[src/rtl/keypad_scanner_pkg.sv]
// Shared definitions for the keypad scanner: FSM encodings, column pattern,
// key code width and small decode helpers.
package keypad_scanner_pkg;

  typedef enum logic [1:0] {
    SCAN     = 2'd0,
    DEBOUNCE = 2'd1,
    HELD     = 2'd2,
    RELEASE  = 2'd3
  } scan_state_e;

  localparam logic [3:0]  COL_RESET  = 4'b1110;
  localparam int unsigned KEY_CODE_W = 4;

  // Index of the strobed (low) column in a one-hot-low pattern.
  function automatic logic [1:0] col_index(input logic [3:0] col_n);
    logic [1:0] idx;
    idx = '0;
    for (int unsigned i = 0; i < 4; i++) begin
      if (!col_n[i]) idx = 2'(i);
    end
    return idx;
  endfunction

  // Lowest-numbered low row; scanning downwards lets the lowest index win.
  function automatic logic [1:0] lowest_low(input logic [3:0] rows_n);
    logic [1:0] idx;
    idx = '0;
    for (int unsigned i = 4; i > 0; i--) begin
      if (!rows_n[i-1]) idx = 2'(i - 1);
    end
    return idx;
  endfunction

endpackage

[src/rtl/keypad_scanner_if.sv]
// Key FIFO read port: head code plus valid/ready handshake toward the processor.
interface keypad_scanner_if;
  import keypad_scanner_pkg::*;

  logic [KEY_CODE_W-1:0] key_code;
  logic                  key_valid;
  logic                  key_ready;

  modport master (output key_code, output key_valid, input key_ready);
  modport slave  (input key_code, input key_valid, output key_ready);
endinterface

[src/rtl/keypad_scanner_fifo.sv]
// Small key FIFO: extra pointer bit distinguishes full from empty; drops on full
// and latches a sticky overflow flag.
module keypad_fifo #(
  parameter int unsigned DEPTH = 4,
  parameter int unsigned WIDTH = 4
) (
  input  logic             clk,
  input  logic             rst,
  input  logic             push,
  input  logic [WIDTH-1:0] push_data,
  input  logic             pop,
  output logic [WIDTH-1:0] head,
  output logic             valid,
  output logic             overflow
);

  localparam int unsigned AW = $clog2(DEPTH);

  logic [WIDTH-1:0] mem [DEPTH];
  logic [AW:0]      wr_ptr;
  logic [AW:0]      rd_ptr;
  logic             empty;
  logic             full;
  logic             do_push;
  logic             do_pop;

  assign empty   = (wr_ptr == rd_ptr);
  assign full    = (wr_ptr[AW] != rd_ptr[AW]) && (wr_ptr[AW-1:0] == rd_ptr[AW-1:0]);
  assign do_pop  = pop && !empty;
  // A pop in the same cycle frees the slot, so a push on full is still accepted.
  assign do_push = push && (!full || do_pop);

  always_ff @(posedge clk) begin
    if (rst) begin
      wr_ptr   <= '0;
      rd_ptr   <= '0;
      overflow <= 1'b0;
    end else begin
      if (do_push) wr_ptr <= wr_ptr + 1'b1;
      if (do_pop)  rd_ptr <= rd_ptr + 1'b1;
      if (push && !do_push) overflow <= 1'b1;
    end
  end

  always_ff @(posedge clk) begin
    if (do_push) mem[wr_ptr[AW-1:0]] <= push_data;
  end

  assign head  = empty ? '0 : mem[rd_ptr[AW-1:0]];
  assign valid = !empty;

endmodule

[src/rtl/keypad_scanner.sv]
// 4x4 matrix keypad scanner: strobes columns, synchronizes and debounces rows,
// and queues one key code per debounced press.
module keypad_scanner
  import keypad_scanner_pkg::*;
#(
  parameter int unsigned DIV_W        = 16,
  parameter int unsigned DEBOUNCE_CNT = 4,
  parameter int unsigned FIFO_DEPTH   = 4
) (
  input  logic              clk,
  input  logic              rst,
  input  logic [3:0]        row_n,
  output logic [3:0]        col_n,
  keypad_scanner_if.master  key_if,
  output logic              key_held,
  output logic              overflow
);

  localparam int unsigned     DEB_W    = $clog2(DEBOUNCE_CNT + 1);
  localparam logic [DEB_W-1:0] DEB_ONE  = DEB_W'(1);
  localparam logic [DEB_W-1:0] DEB_LAST = DEB_W'(DEBOUNCE_CNT - 1);

  logic [3:0]            row_meta;
  logic [3:0]            row_sync;
  logic [DIV_W-1:0]      dwell;
  logic                  tick;
  scan_state_e           state;
  logic [DEB_W-1:0]      deb;
  logic [1:0]            cand_row;
  logic [KEY_CODE_W-1:0] cand_code;
  logic                  cand_low;
  logic                  push;
  logic [3:0]            col_rot;

  always_ff @(posedge clk) begin
    if (rst) begin
      row_meta <= '1;
      row_sync <= '1;
      dwell    <= '0;
    end else begin
      row_meta <= row_n;
      row_sync <= row_meta;
      dwell    <= dwell + 1'b1;
    end
  end

  assign tick     = &dwell;
  assign cand_low = !row_sync[cand_row];
  assign col_rot  = {col_n[2:0], col_n[3]};
  // The push is taken on the same edge that moves the FSM into HELD.
  assign push     = tick && (state == DEBOUNCE) && cand_low && (deb == DEB_LAST);

  always_ff @(posedge clk) begin
    if (rst) begin
      state     <= SCAN;
      col_n     <= COL_RESET;
      deb       <= '0;
      cand_row  <= '0;
      cand_code <= '0;
      key_held  <= 1'b0;
    end else if (tick) begin
      case (state)
        SCAN: begin
          if (row_sync != 4'b1111) begin
            cand_row  <= lowest_low(row_sync);
            cand_code <= {lowest_low(row_sync), col_index(col_n)};
            deb       <= DEB_ONE;
            state     <= DEBOUNCE;
          end else begin
            col_n <= col_rot;
          end
        end
        DEBOUNCE: begin
          if (cand_low) begin
            if (deb == DEB_LAST) begin
              key_held <= 1'b1;
              state    <= HELD;
            end else begin
              deb <= deb + DEB_ONE;
            end
          end else begin
            col_n <= col_rot;
            state <= SCAN;
          end
        end
        HELD: begin
          if (!cand_low) begin
            deb   <= DEB_ONE;
            state <= RELEASE;
          end
        end
        RELEASE: begin
          if (!cand_low) begin
            if (deb == DEB_LAST) begin
              key_held <= 1'b0;
              col_n    <= col_rot;
              state    <= SCAN;
            end else begin
              deb <= deb + DEB_ONE;
            end
          end else begin
            state <= HELD;
          end
        end
      endcase
    end
  end

  keypad_fifo #(
    .DEPTH (FIFO_DEPTH),
    .WIDTH (KEY_CODE_W)
  ) u_fifo (
    .clk       (clk),
    .rst       (rst),
    .push      (push),
    .push_data (cand_code),
    .pop       (key_if.key_ready),
    .head      (key_if.key_code),
    .valid     (key_if.key_valid),
    .overflow  (overflow)
  );

endmodule
[src/flat_wrapper.sv]
// flat-port wrapper written by rule: the top's interface ports become plain ports
module keypad_scanner_flat import keypad_scanner_pkg::*;
#(
  parameter int unsigned DIV_W        = 16,
  parameter int unsigned DEBOUNCE_CNT = 4,
  parameter int unsigned FIFO_DEPTH   = 4
)
  (clk, rst, row_n, col_n, key_held, overflow, key_if_key_code, key_if_key_valid, key_if_key_ready);
  keypad_scanner_if key_if_i ();
  input  logic clk;
  input  logic rst;
  input  logic [3:0] row_n;
  output logic [3:0] col_n;
  output logic key_held;
  output logic overflow;
  output wire logic [$bits(key_if_i.key_code)-1:0] key_if_key_code;
  output wire logic [$bits(key_if_i.key_valid)-1:0] key_if_key_valid;
  input wire logic [$bits(key_if_i.key_ready)-1:0] key_if_key_ready;
  assign key_if_key_code = key_if_i.key_code;
  assign key_if_key_valid = key_if_i.key_valid;
  assign key_if_i.key_ready = key_if_key_ready;
  keypad_scanner #(.DIV_W(DIV_W), .DEBOUNCE_CNT(DEBOUNCE_CNT), .FIFO_DEPTH(FIFO_DEPTH)) u_core (.clk(clk), .rst(rst), .row_n(row_n), .col_n(col_n), .key_if(key_if_i), .key_held(key_held), .overflow(overflow));
endmodule
[config.mk]
export PLATFORM = ihp-sg13g2
export DESIGN_NAME = keypad_scanner_flat
export DESIGN_NICKNAME = d
export VERILOG_FILES = /design/src/rtl/keypad_scanner_pkg.sv /design/src/rtl/keypad_scanner_if.sv /design/src/rtl/keypad_scanner_fifo.sv /design/src/rtl/keypad_scanner.sv /design/src/flat_wrapper.sv
export SDC_FILE = /design/constraint.sdc
export NUM_CORES = 1
export LEC_CHECK = 0
export ABC_AREA = 1
export BUFFER_PORTS_ARGS = -buffer_cell sg13g2_buf_4
export CORE_MARGIN = 35
export CORE_UTILIZATION = 32
export DETAILED_ROUTE_END_ITERATION = 12
export PLACE_DENSITY_LB_ADDON = 0.25
export SLEW_MARGIN = 20
export SYNTH_ARGS = -nofsm -noshare
export SYNTH_HDL_FRONTEND = slang
export SYNTH_HIERARCHICAL = 1
export SYNTH_SLANG_ARGS = --single-unit
[constraint.sdc]
create_clock -name clk -period 1.88 [get_ports clk]
set_input_delay 0.282 -clock clk [delete_from_list [all_inputs] [get_ports clk]]
set_output_delay 0.282 -clock clk [all_outputs]
set_load 0.02 [all_outputs]
* Word level (Yosys, flattened, before mapping)
Memory sizes are Yosys's and may differ from the RTL's. A register that Yosys moved wholly into a read port is not among the register bits. Cells that the tools add are included. W data, S select, Z words.
Storage, ports and cells: word-level logic and storage cells 94, bits in writable memories 16, memories 1, input bits 7, register bits after elaboration 47
Cells by class: multiplexer cells 37, order comparisons 1, add/sub/neg operators 4, reductions and logical operators 21, equality and inequality tests 18
Memory list:
- u_core.u_fifo.mem | words 4, bits a word 4, read ports 1, clocked after Yosys merged registers in 1, write ports 1, RTL line keypad_scanner_fifo.sv:19 | logic [WIDTH-1:0] mem [DEPTH];
Operators with widths (count):
- $reduce_and A21 Y1 | 2
- $reduce_and A20 Y1 | 2
- $mux W2 | 14
- $mux W4 | 5
- $reduce_and A18 Y1 | 1
- $add A16 B1 Y16 const B | 1
- $reduce_and A16 Y1 | 1
- $mux W3 | 5
- $pmux W3 S4 | 1
- $pmux W4 S3 | 1
- $ne A2 B1 Y1 const B | 5
- $add A3 B1 Y3 const B | 3
- $mux W1 | 8
- $pmux W2 S4 | 1
- $logic_and A1 B1 Y1 | 7
- $ne A2 B2 Y1 const B | 3
- $eq A2 B2 Y1 const B | 2
- $logic_not A1 Y1 | 4
- $ne A4 B4 Y1 const B | 1
- $eq A3 B2 Y1 const B | 1
- $eq A3 B3 Y1 | 1
- $lt A2 B3 Y1 const B | 1
- $ne A3 B2 Y1 const B | 1
- $ne A3 B3 Y1 const B | 1
- other kinds (9) | 9

* Depth between registers and ports, before layout
Gate-level depths: netlist (run 1).
word-level depth 8, depth in mapped cells 11, depth with buffers taken out 11

* By module
Netlist (run 1), hierarchy kept.
By module, submodules not included:
- keypad_scanner | times used 1, cells an instance 229, seq. area each 1861.6 um^2, area each 3411.1 um^2
- keypad_fifo | times used 1, cells an instance 159, seq. area each 1224.7 um^2, area each 2367.6 um^2

* Least setup slack after synthesis (run 1)
Ideal clock, no wire load.
path type register to register, start point reg u_core.dwell[0], end point mem u_core.u_fifo.mem[0][0], clock period less this slack 1.466 ns, cell stages (with the launch flop) 9, path buffers 2, setup slack 0.414 ns, data arrival time 1.346 ns, required time 1.760 ns, path through dfrbpq_1 > nand3_1 > nor3_2 > nand3_1 > nor4_1 > buf_1 > buf_1 > nand4_1 > nand2_1
On the way: word-level cells in the longest chain between the ends 7
RTL lines:
- from (decl) | RTL line keypad_scanner.sv:25 | logic [DIV_W-1:0] dwell;
- from (signal assigned) | RTL line keypad_scanner.sv:43 | dwell <= dwell + 1'b1;
- $reduce_and A16 Y1 | RTL line keypad_scanner.sv:47 | assign tick = &dwell;
- $logic_and A1 B1 Y1 (3 in series) | RTL line keypad_scanner.sv:51 | assign push = tick && (state == DEBOUNCE) && cand_low && (deb == DEB_LAST);
- net u_core.push | RTL line keypad_scanner.sv:32 | logic push;
- $logic_and A1 B1 Y1 | RTL line keypad_scanner_fifo.sv:31 | assign do_push = push && (!full || do_pop);
- $mux W1 | RTL line keypad_scanner_fifo.sv:46 | if (do_push) mem[wr_ptr[AW-1:0]] <= push_data;
- $mux W1 (implied by the code) | RTL line keypad_scanner_fifo.sv:46
- to (decl) | RTL line keypad_scanner_fifo.sv:19
The timed path passes the listed nets, and every way through them passes these cells.

* Final worst setup path (run 1)
start point reg u_core.dwell[0], end point reg u_core.u_fifo.wr_ptr[0]
On the way: word-level cells in the longest chain between the ends 5
RTL lines:
- $reduce_and A16 Y1 | RTL line keypad_scanner.sv:47
- $logic_and A1 B1 Y1 (3 in series) | RTL line keypad_scanner.sv:51
- net u_core.push | RTL line keypad_scanner.sv:32
- $logic_and A1 B1 Y1 | RTL line keypad_scanner_fifo.sv:31
- to (signal assigned) | RTL line keypad_scanner_fifo.sv:39 | if (do_push) wr_ptr <= wr_ptr + 1'b1;
- to (decl) | RTL line keypad_scanner_fifo.sv:20 | logic [AW:0] wr_ptr;
The timed path passes the listed nets, and every way through them passes these cells. A chain may end at the register's enable or synchronous reset.

==> impl_metrics.toml, run 1 <==
[clock_tree]
clk_pin_slew_ps = 30
cts_resized = 0
cts_tree = "done"
clockBufferDepth = 2
cts-root-buf = "buf_4"
clock_latency_ps = 330
cts_setup_buffers = 0
htree_num_levels = 4
clock-sinks = 63
cts_made_buffers = 17
cts-hold-fix-buffers = 0

[routing]
drc = 0
drt_iter0_drc = 92
vias = 2610
via_per_inst = 5.30
wl_per_cell_um = 18.5
dr.pass1.iters = 4
wirelength_mm = 9.11
antenna_left = 0

[power]
ir_drop_mv = 3.38
pwr-share-clk = 0.353
internal-power_mw = 2.45
p_sw_frac = 0.143
pwr-share-seq = 0.627
p_leak_nw = 669
p_switching_uw = 408
power_density_nw_per_um2 = 415
pwr-share-comb = 0.019

[die]
die_area_um2 = 41800
die_y_um = 204
chipWidth_um = 204
coreArea_um2 = 17200
tapCellCount = 0
start_util = 0.336
rows = 34
io_pins = 18

[sta]
tightestPinTransition_ps = 285
hold_violations = 0
finClkSkew_ps = 4.53
period_needed_ps = 1650
slew_headroom = 0.886
drv_fanout = 1
drv_slew = 0
setup_viol = 0
whs_ps = 106
fmax_ghz = 0.606
final.setup.tns_ps = 0
min_period_over_period = 0.878
fin_ws_ps = 230
rsz0062_at_grt = "false"

[run_status]
outcome = "finished with violations"
violations = "fanout limit"

[global_routing]
grt_pass1_vias = 2623
overflow = 0
grt_pass1_wl_mm = 15.0
antenna_found_initial = 0
grt_max_degree = 17
grtUsageTotal = 0.0312

[logic_synthesis]
yosysWarnings = 5
syn_area_um2 = 5780
syn_avg_cell_area_um2 = 14.9
yosysSeqAreaShare = 0.534
synth_flop_cell = "dfrbpq_1"
synth_cells = 388
ys_ff_latch = 63
synth_cell_types = 26

[flow_run]
cap_violations = 0

[placement]
dp_slack_ps = 223
port_buffers = 17
gp_congestion = 0.486
hpwl_mm = 7.13

[worst_setup_path]
cp_max_fo = 8
r2r_setup_slack_ps = 230
critPathKind = "flop to flop"
start_kind = "flop"
cp.required_ps = 2090
cp_top_family = "simple AND/OR/NAND/NOR gates"
critPathBufInv = 2
cp_cell_sequence = "nand3_1, nor3_2, nand3_1, nor4_1, buf_1, buf_1, nand2_1, nand2_1, nor2b_1"
critical-path-max-stage-delay_ps = 260
cp_slowest_cell = "nor4_1"
endpoint_kind = "flop"
cp.arrival_ps = 1860

[cells_and_area]
layout-drive-gt1-share = 0.108
layout_commonest_cell = "nand2_1"
area_delta_synth_final_pct = 19.2
fin_util = 0.400
antennaDiodeCount = 0
layout_common_cells = "80 x nand2_1, 63 x dfrbpq_1, 63 x tiehi"
final_nets = 500
fill_cells = 1104

[min_path]
min_path_type = "input pin to flop"
## layout make-up
class	count	area (um2)	area share
inverter	39	214	0.0311
clock buffer	17	392	0.0569
tie	63	457	0.0664
clock inverter	1	5.44	0.000790
sequential	63	3090	0.448
multi-input combinational	276	2370	0.344
timing repair buffer	33	363	0.0527
## synthesized netlist by cell type, types with 2 or more instances
master / instances / area (um2)
a21oi_1: 16 / 145
nor2b_1: 14 / 127
dfrbpq_1: 63 / 3090
nor3_2: 5 / 81.6
nor2_1: 55 / 399
nand4_1: 12 / 131
a22oi_1: 4 / 43.4
o21ai_1: 7 / 63.5
nand2b_1: 17 / 154
nand2_2: 7 / 76.2
buf_1: 6 / 43.5
buf_8: 2 / 47.2
tiehi: 2 / 14.5
inv_1: 38 / 207
nand2_1: 80 / 581
nand3_1: 29 / 263
nor3_1: 18 / 163
xor2_1: 2 / 29.0
nor2_2: 4 / 43.5
## final timing paths
path / end / startpoint / cells past startpoint
setup / recovery: u_core/u_fifo/wr_ptr[0] / u_core/dwell[0] / 9
hold / removal: u_core/row_meta[3] / row_n[3] / 2
setup reg to reg: u_core/u_fifo/wr_ptr[0] / u_core/dwell[0] / 9
hold reg to reg: u_core/row_sync[1] / u_core/row_meta[1] / 1
## state kept, by name, summed over array words and instances, names as in the netlist, 2 cells and up, named ones only
name / count
u_core/state: 2
u_core/deb: 3
u_core/col_n: 4
u_core/u_fifo/mem: 16
u_core/row_sync: 4
u_core/row_meta: 4
u_core/u_fifo/rd_ptr: 3
u_core/u_fifo/wr_ptr: 3
u_core/cand_code: 3
u_core/dwell: 16
## power groups by stage
stage	sequential, mW	combinational, mW	clock [mW]
floorplan	1.81	0.0380	0
global placement	1.81	0.0539	0
detailed placement	1.81	0.0542	0
CTS	1.79	0.0544	1.04
global route	1.79	0.0644	1.10
finish	1.79	0.0553	1.01
## through the flow
stage | power [mW] | area, um2 | cells
2_1_floorplan | 1.85 | 6220 | 449
3_3_place_gp | 1.86 | 6490 | 474
3_5_place_dp | 1.86 | 6490 | 474
4_1_cts | 2.89 | 6890 | 492
5_1_grt | 2.96 | 6890 | 492
6_report | 2.86 | 6890 | 492
## kinds of logic after synthesis
kind of cell,after synthesis,synth area share
flip-flops,63,0.534
AO/OA/AOI/OAI,28,0.0458
other,2,0.00251
AND/OR/NAND/NOR,245,0.357
buffers and inverters,47,0.0527
XOR/XNOR,3,0.00754
## routing by layer
layer	wire, um	track usage	up-vias
Metal3	4100	0.0531	47
Metal4	242	0	2
Metal2	4770	0.0736	1112
Metal1	-	-	1449
Metal5	7	0	-
## worst reg2reg max path, stage delays in order, from the launching register on
cell and delay [ps]:
dfrbpq_1 200, nand3_1 140, nor3_2 210, nand3_1 150, nor4_1 260, buf_1 220
buf_1 140, nand2_1 80, nand2_1 40, nor2b_1 90
Note: power is estimated with default switching activity, not from simulation.
==> inputs of run 2 (changes only) <==
==> constraint.sdc (replaced) <==
create_clock -name clk -period 1.7 [get_ports clk]
set_input_delay 0.255 -clock clk [delete_from_list [all_inputs] [get_ports clk]]
set_output_delay 0.255 -clock clk [all_outputs]
set_load 0.02 [all_outputs]
==> impl_metrics.toml, run 2 (synthesis results as in run 1) <==
[run_status]
violations = "fanout limit"
outcome = "finished with violations"

[clock_tree]
htree_num_levels = 4
cts_tree = "done"
clockBufferDepth = 2
cts_made_buffers = 17
clk_pin_slew_ps = 30
clock-sinks = 63
cts-root-buf = "buf_4"
clock_latency_ps = 330
cts_setup_buffers = 0

[power]
fin_total_pwr_mw = 3.16
power_density_nw_per_um2 = 456
p_leak_nw = 662
ir_drop_mv = 8.52

[global_routing]
grt_pass1_vias = 2572
use_metal3 = 0.0526
antenna_found_initial = 0
grt_use_metal2 = 0.0744
grtUsageTotal = 0.0312
overflow = 0
metal4_usage = 0
grt_max_degree = 17
grt_pass1_wl_mm = 15.1
top_usage_layer = "Metal2"

[sta]
min_period_over_period = 0.876
finClkSkew_ps = 6.33
final.setup.tns_ps = 0
slew_headroom = 0.893
hold_violations = 0
drv_slew = 0
rsz0062_at_grt = "false"
setup_viol = 0
fmax_ghz = 0.672
tightestPinTransition_ps = 268
drv_fanout = 1
period_needed_ps = 1490

[routing]
drt_iter0_drc = 77
drc = 0
antenna_left = 0
vias = 2527
wirelength_mm = 9.23
dr.pass1.iters = 4
wl_per_cell_um = 18.7
via_per_inst = 5.11

[placement]
dpl.cell_count = 477
gp_congestion = 0.484
hpwl_mm = 7.28
port_buffers = 17
placed_area_um2 = 6520

[worst_setup_path]
cp_cell_sequence = "inv_1, buf_1, o21ai_1, a22oi_1, nor2_1, buf_4"
start_kind = "flop"
cp_slowest_cell = "dfrbpq_1"
critPathBufInv = 3
critical-path-max-stage-delay_ps = 220
cp_max_fo = 8
critPathKind = "flop to primary output"
cp_top_family = "buffers and inverters"
cp.arrival_ps = 1230
ff2ff_path_depth = 9
endpoint_kind = "primary output"
r2r-start = "u_core/dwell[13]"
crit_cells = 6
cp.required_ps = 1440

[cells_and_area]
final_area_um2 = 6920
fin_cells = 495
layout_common_cells = "80 x nand2_1, 63 x dfrbpq_1, 63 x tiehi"
antennaDiodeCount = 0
layout-drive-gt1-share = 0.109
area_delta_synth_final_pct = 19.8
fin_util = 0.402
layout_commonest_cell = "nand2_1"
final_nets = 503

[die]
die_area_um2 = 41800
rows = 34
start_util = 0.336
chipWidth_um = 204
die_y_um = 204
tapCellCount = 0
coreArea_um2 = 17200
io_pins = 18

[min_path]
hold_depth = 2
min_path_type = "input pin to flop"
hp-start = "row_n[1]"

[flow_run]
cap_violations = 0
## run 2: power breakdown
group | switching (mW) | total [mW] | internal (mW)
Clock | 0.407 | 1.12 | 0.709
Combinational | 0.0408 | 0.0611 | 0.0203
Sequential | 0.00412 | 1.98 | 1.98
Total | 0.452 | 3.16 | 2.71
## run 2: metrics by stage
stage / hold WS [ps] / setup slack, ps
2_1_floorplan: 253 / 234
5_1_grt: 33.8 / 32.6
6_report: 81.7 / 212
3_3_place_gp: 260 / 242
3_5_place_dp: 261 / 166
4_1_cts: 65.1 / 154
## run 2: per-layer routing
metal	up-vias	wire length (um)
Metal5	-	0
Metal4	0	120
Metal3	22	4080
Metal2	1055	5030
Metal1	1450	-
## run 2: repair_timing
| action | CTS | global route |
|---|---|---|
| resized for setup | 0 | 1 |
| hold buffers | 0 | 0 |
| setup endpoints to repair | 0 | 5 |
## run 2: final cells by class
cell class,instances,area (um2)
fill,1119,10300
multi-input combinational,276,2380
clock buffer,17,392
clock inverter,1,5.44
timing repair buffer,36,385
inverter,39,214
sequential,63,3090
tie,63,457
## run 2: worst paths after layout
kind / endpoint / slack, ps
worst min-delay path: u_core/row_meta[1] / 80
worst max-delay path: key_if_key_code[1] / 210
worst min register to register: u_core/row_sync[0] / 270
worst max register to register: u_core/u_fifo/mem[2][2] / 230
==> inputs of run 3 (changes only) <==
--- a/config.mk
+++ b/config.mk
@@ -11,6 +11,7 @@
 export CORE_UTILIZATION = 32
 export DETAILED_ROUTE_END_ITERATION = 12
 export PLACE_DENSITY_LB_ADDON = 0.25
+export RECOVER_POWER = 25
 export SLEW_MARGIN = 20
 export SYNTH_ARGS = -nofsm -noshare
 export SYNTH_HDL_FRONTEND = slang
==> impl_metrics.toml, run 3 (synthesis results as in run 1) <==
[run_status]
outcome = "finished with violations"
violations = "fanout limit"

[cells_and_area]
layout-drive-gt1-share = 0.101
regArea_um2 = 3090
multi_input_area_um2 = 2380
antennaDiodeCount = 0
final_nets = 503
fill_cells = 1120
layout_commonest_cell = "nand2_1"
area_delta_synth_final_pct = 19.4
final_area_um2 = 6900
layout_common_cells = "81 x nand2_1, 63 x dfrbpq_1, 63 x tiehi"

[worst_setup_path]
critPathKind = "flop to primary output"
r2r-start = "u_core/dwell[13]"
cp_max_fo = 6
reg2reg_to = "u_core/u_fifo/mem[2][2]"
cp.required_ps = 1440
cp.arrival_ps = 1270
ff2ff_path_depth = 9
endpoint_kind = "primary output"
r2r_setup_slack_ps = 230
start_kind = "flop"

[clock_tree]
clock_latency_ps = 330
clockBufferDepth = 2
clock-sinks = 63
cts_made_buffers = 17
cts-root-buf = "buf_4"
clk_pin_slew_ps = 30
htree_num_levels = 4
cts_tree = "done"

[routing]
wl_per_cell_um = 18.6
via_per_inst = 5.11
drt_iter0_drc = 62
wirelength_mm = 9.23
dr.pass1.iters = 4
antenna_left = 0
vias = 2529
drc = 0

[sta]
drv_slew = 0
whs_ps = 81.7
tightestPinTransition_ps = 268
final.setup.tns_ps = 0
rsz0062_at_grt = "false"
hold_violations = 0
setup_viol = 0
fmax_ghz = 0.657
slew_headroom = 0.893
period_needed_ps = 1520
drv_fanout = 1
finClkSkew_ps = 6.33
min_period_over_period = 0.896
fin_ws_ps = 177

[die]
rows = 34
start_util = 0.336
chipWidth_um = 204
tapCellCount = 0
die_y_um = 204
coreArea_um2 = 17200
die_area_um2 = 41800
io_pins = 18

[placement]
hpwl_mm = 7.28
dp_slack_ps = 166
gp_congestion = 0.484
port_buffers = 17
placed_area_um2 = 6520

[power]
p_sw_frac = 0.143
power_density_nw_per_um2 = 458
internal-power_mw = 2.71
pwr-share-clk = 0.353
p_switching_uw = 452
p_leak_nw = 662
pwr-share-comb = 0.019
ir_drop_mv = 8.56
pwr-share-seq = 0.627

[flow_run]
cap_violations = 0

[min_path]
hp-start = "row_n[1]"
hold_path_end = "u_core/row_meta[1]"
hold_depth = 2
min_path_type = "input pin to flop"

[global_routing]
grt_pass1_vias = 2572
antenna_found_initial = 0
overflow = 0
grtUsageTotal = 0.0312
grt_max_degree = 17
grt_pass1_wl_mm = 15.1
-- run 3: area by class of cell --
cell class,count,area share
repair buffers,36,0.0536
clock buffers,17,0.0568
clock inverters,1,0.000789
multi-input cells,276,0.344
flip-flops and latches,63,0.447
inverters,39,0.0310
tie cells,63,0.0662
-- run 3: how the worst max path moves through the flow --
stage,start,end,slack [ps],cells after the start
global route,u_core/u_fifo/wr_ptr[0],key_if_key_code[3],20,6
CTS,u_core/dwell[13],u_core/u_fifo/mem[2][3],150,9
global placement,u_core/dwell[13],u_core/u_fifo/mem[2][3],240,9
floorplan,u_core/dwell[0],u_core/u_fifo/mem[0][0],230,8
finish,u_core/u_fifo/wr_ptr[0],key_if_key_code[1],180,6
detailed placement,u_core/dwell[13],u_core/u_fifo/mem[2][3],170,9
-- run 3: metrics by stage --
stage,power [mW],std cells,util
finish,3.16,495,0.401
global route,3.26,495,0.401
CTS,3.20,495,0.402
detailed placement,2.06,477,0.379
global placement,2.06,477,0.379
floorplan,2.04,449,-
-- run 3: power groups by stage --
stage	registers, mW	logic (mW)	clock network [mW]
after floorplan	2.00	0.0421	0
after global placement	2.00	0.0593	0
after detailed placement	2.00	0.0597	0
after CTS	1.98	0.0598	1.15
after global routing	1.98	0.0702	1.21
final	1.98	0.0603	1.12
-- run 3: worst max-delay path: stages (launching register included) --
cell and delay [ps]:
dfrbpq_1 220, xor2_1 110, nor2_1 130, nand2_1 210, inv_1 120, nor2_1 60
buf_4 90
-- run 3: per-layer routing --
metal | part of all wire | track usage | wire length (um)
Metal2 | 0.54 | 0.0744 | 5020
Metal4 | 0.013 | 0 | 120
Metal3 | 0.44 | 0.0526 | 4090
Metal5 | 0 | 0 | 0
-- run 3: what timing repair did --
action | 4_1_cts | 5_1_grt
hold buffers | 0 | 0
hold endpoints to repair | 0 | 0
endpoints found under the setup margin | 0 | 5
setup buffers | 0 | 0
gates resized for setup | 0 | 1
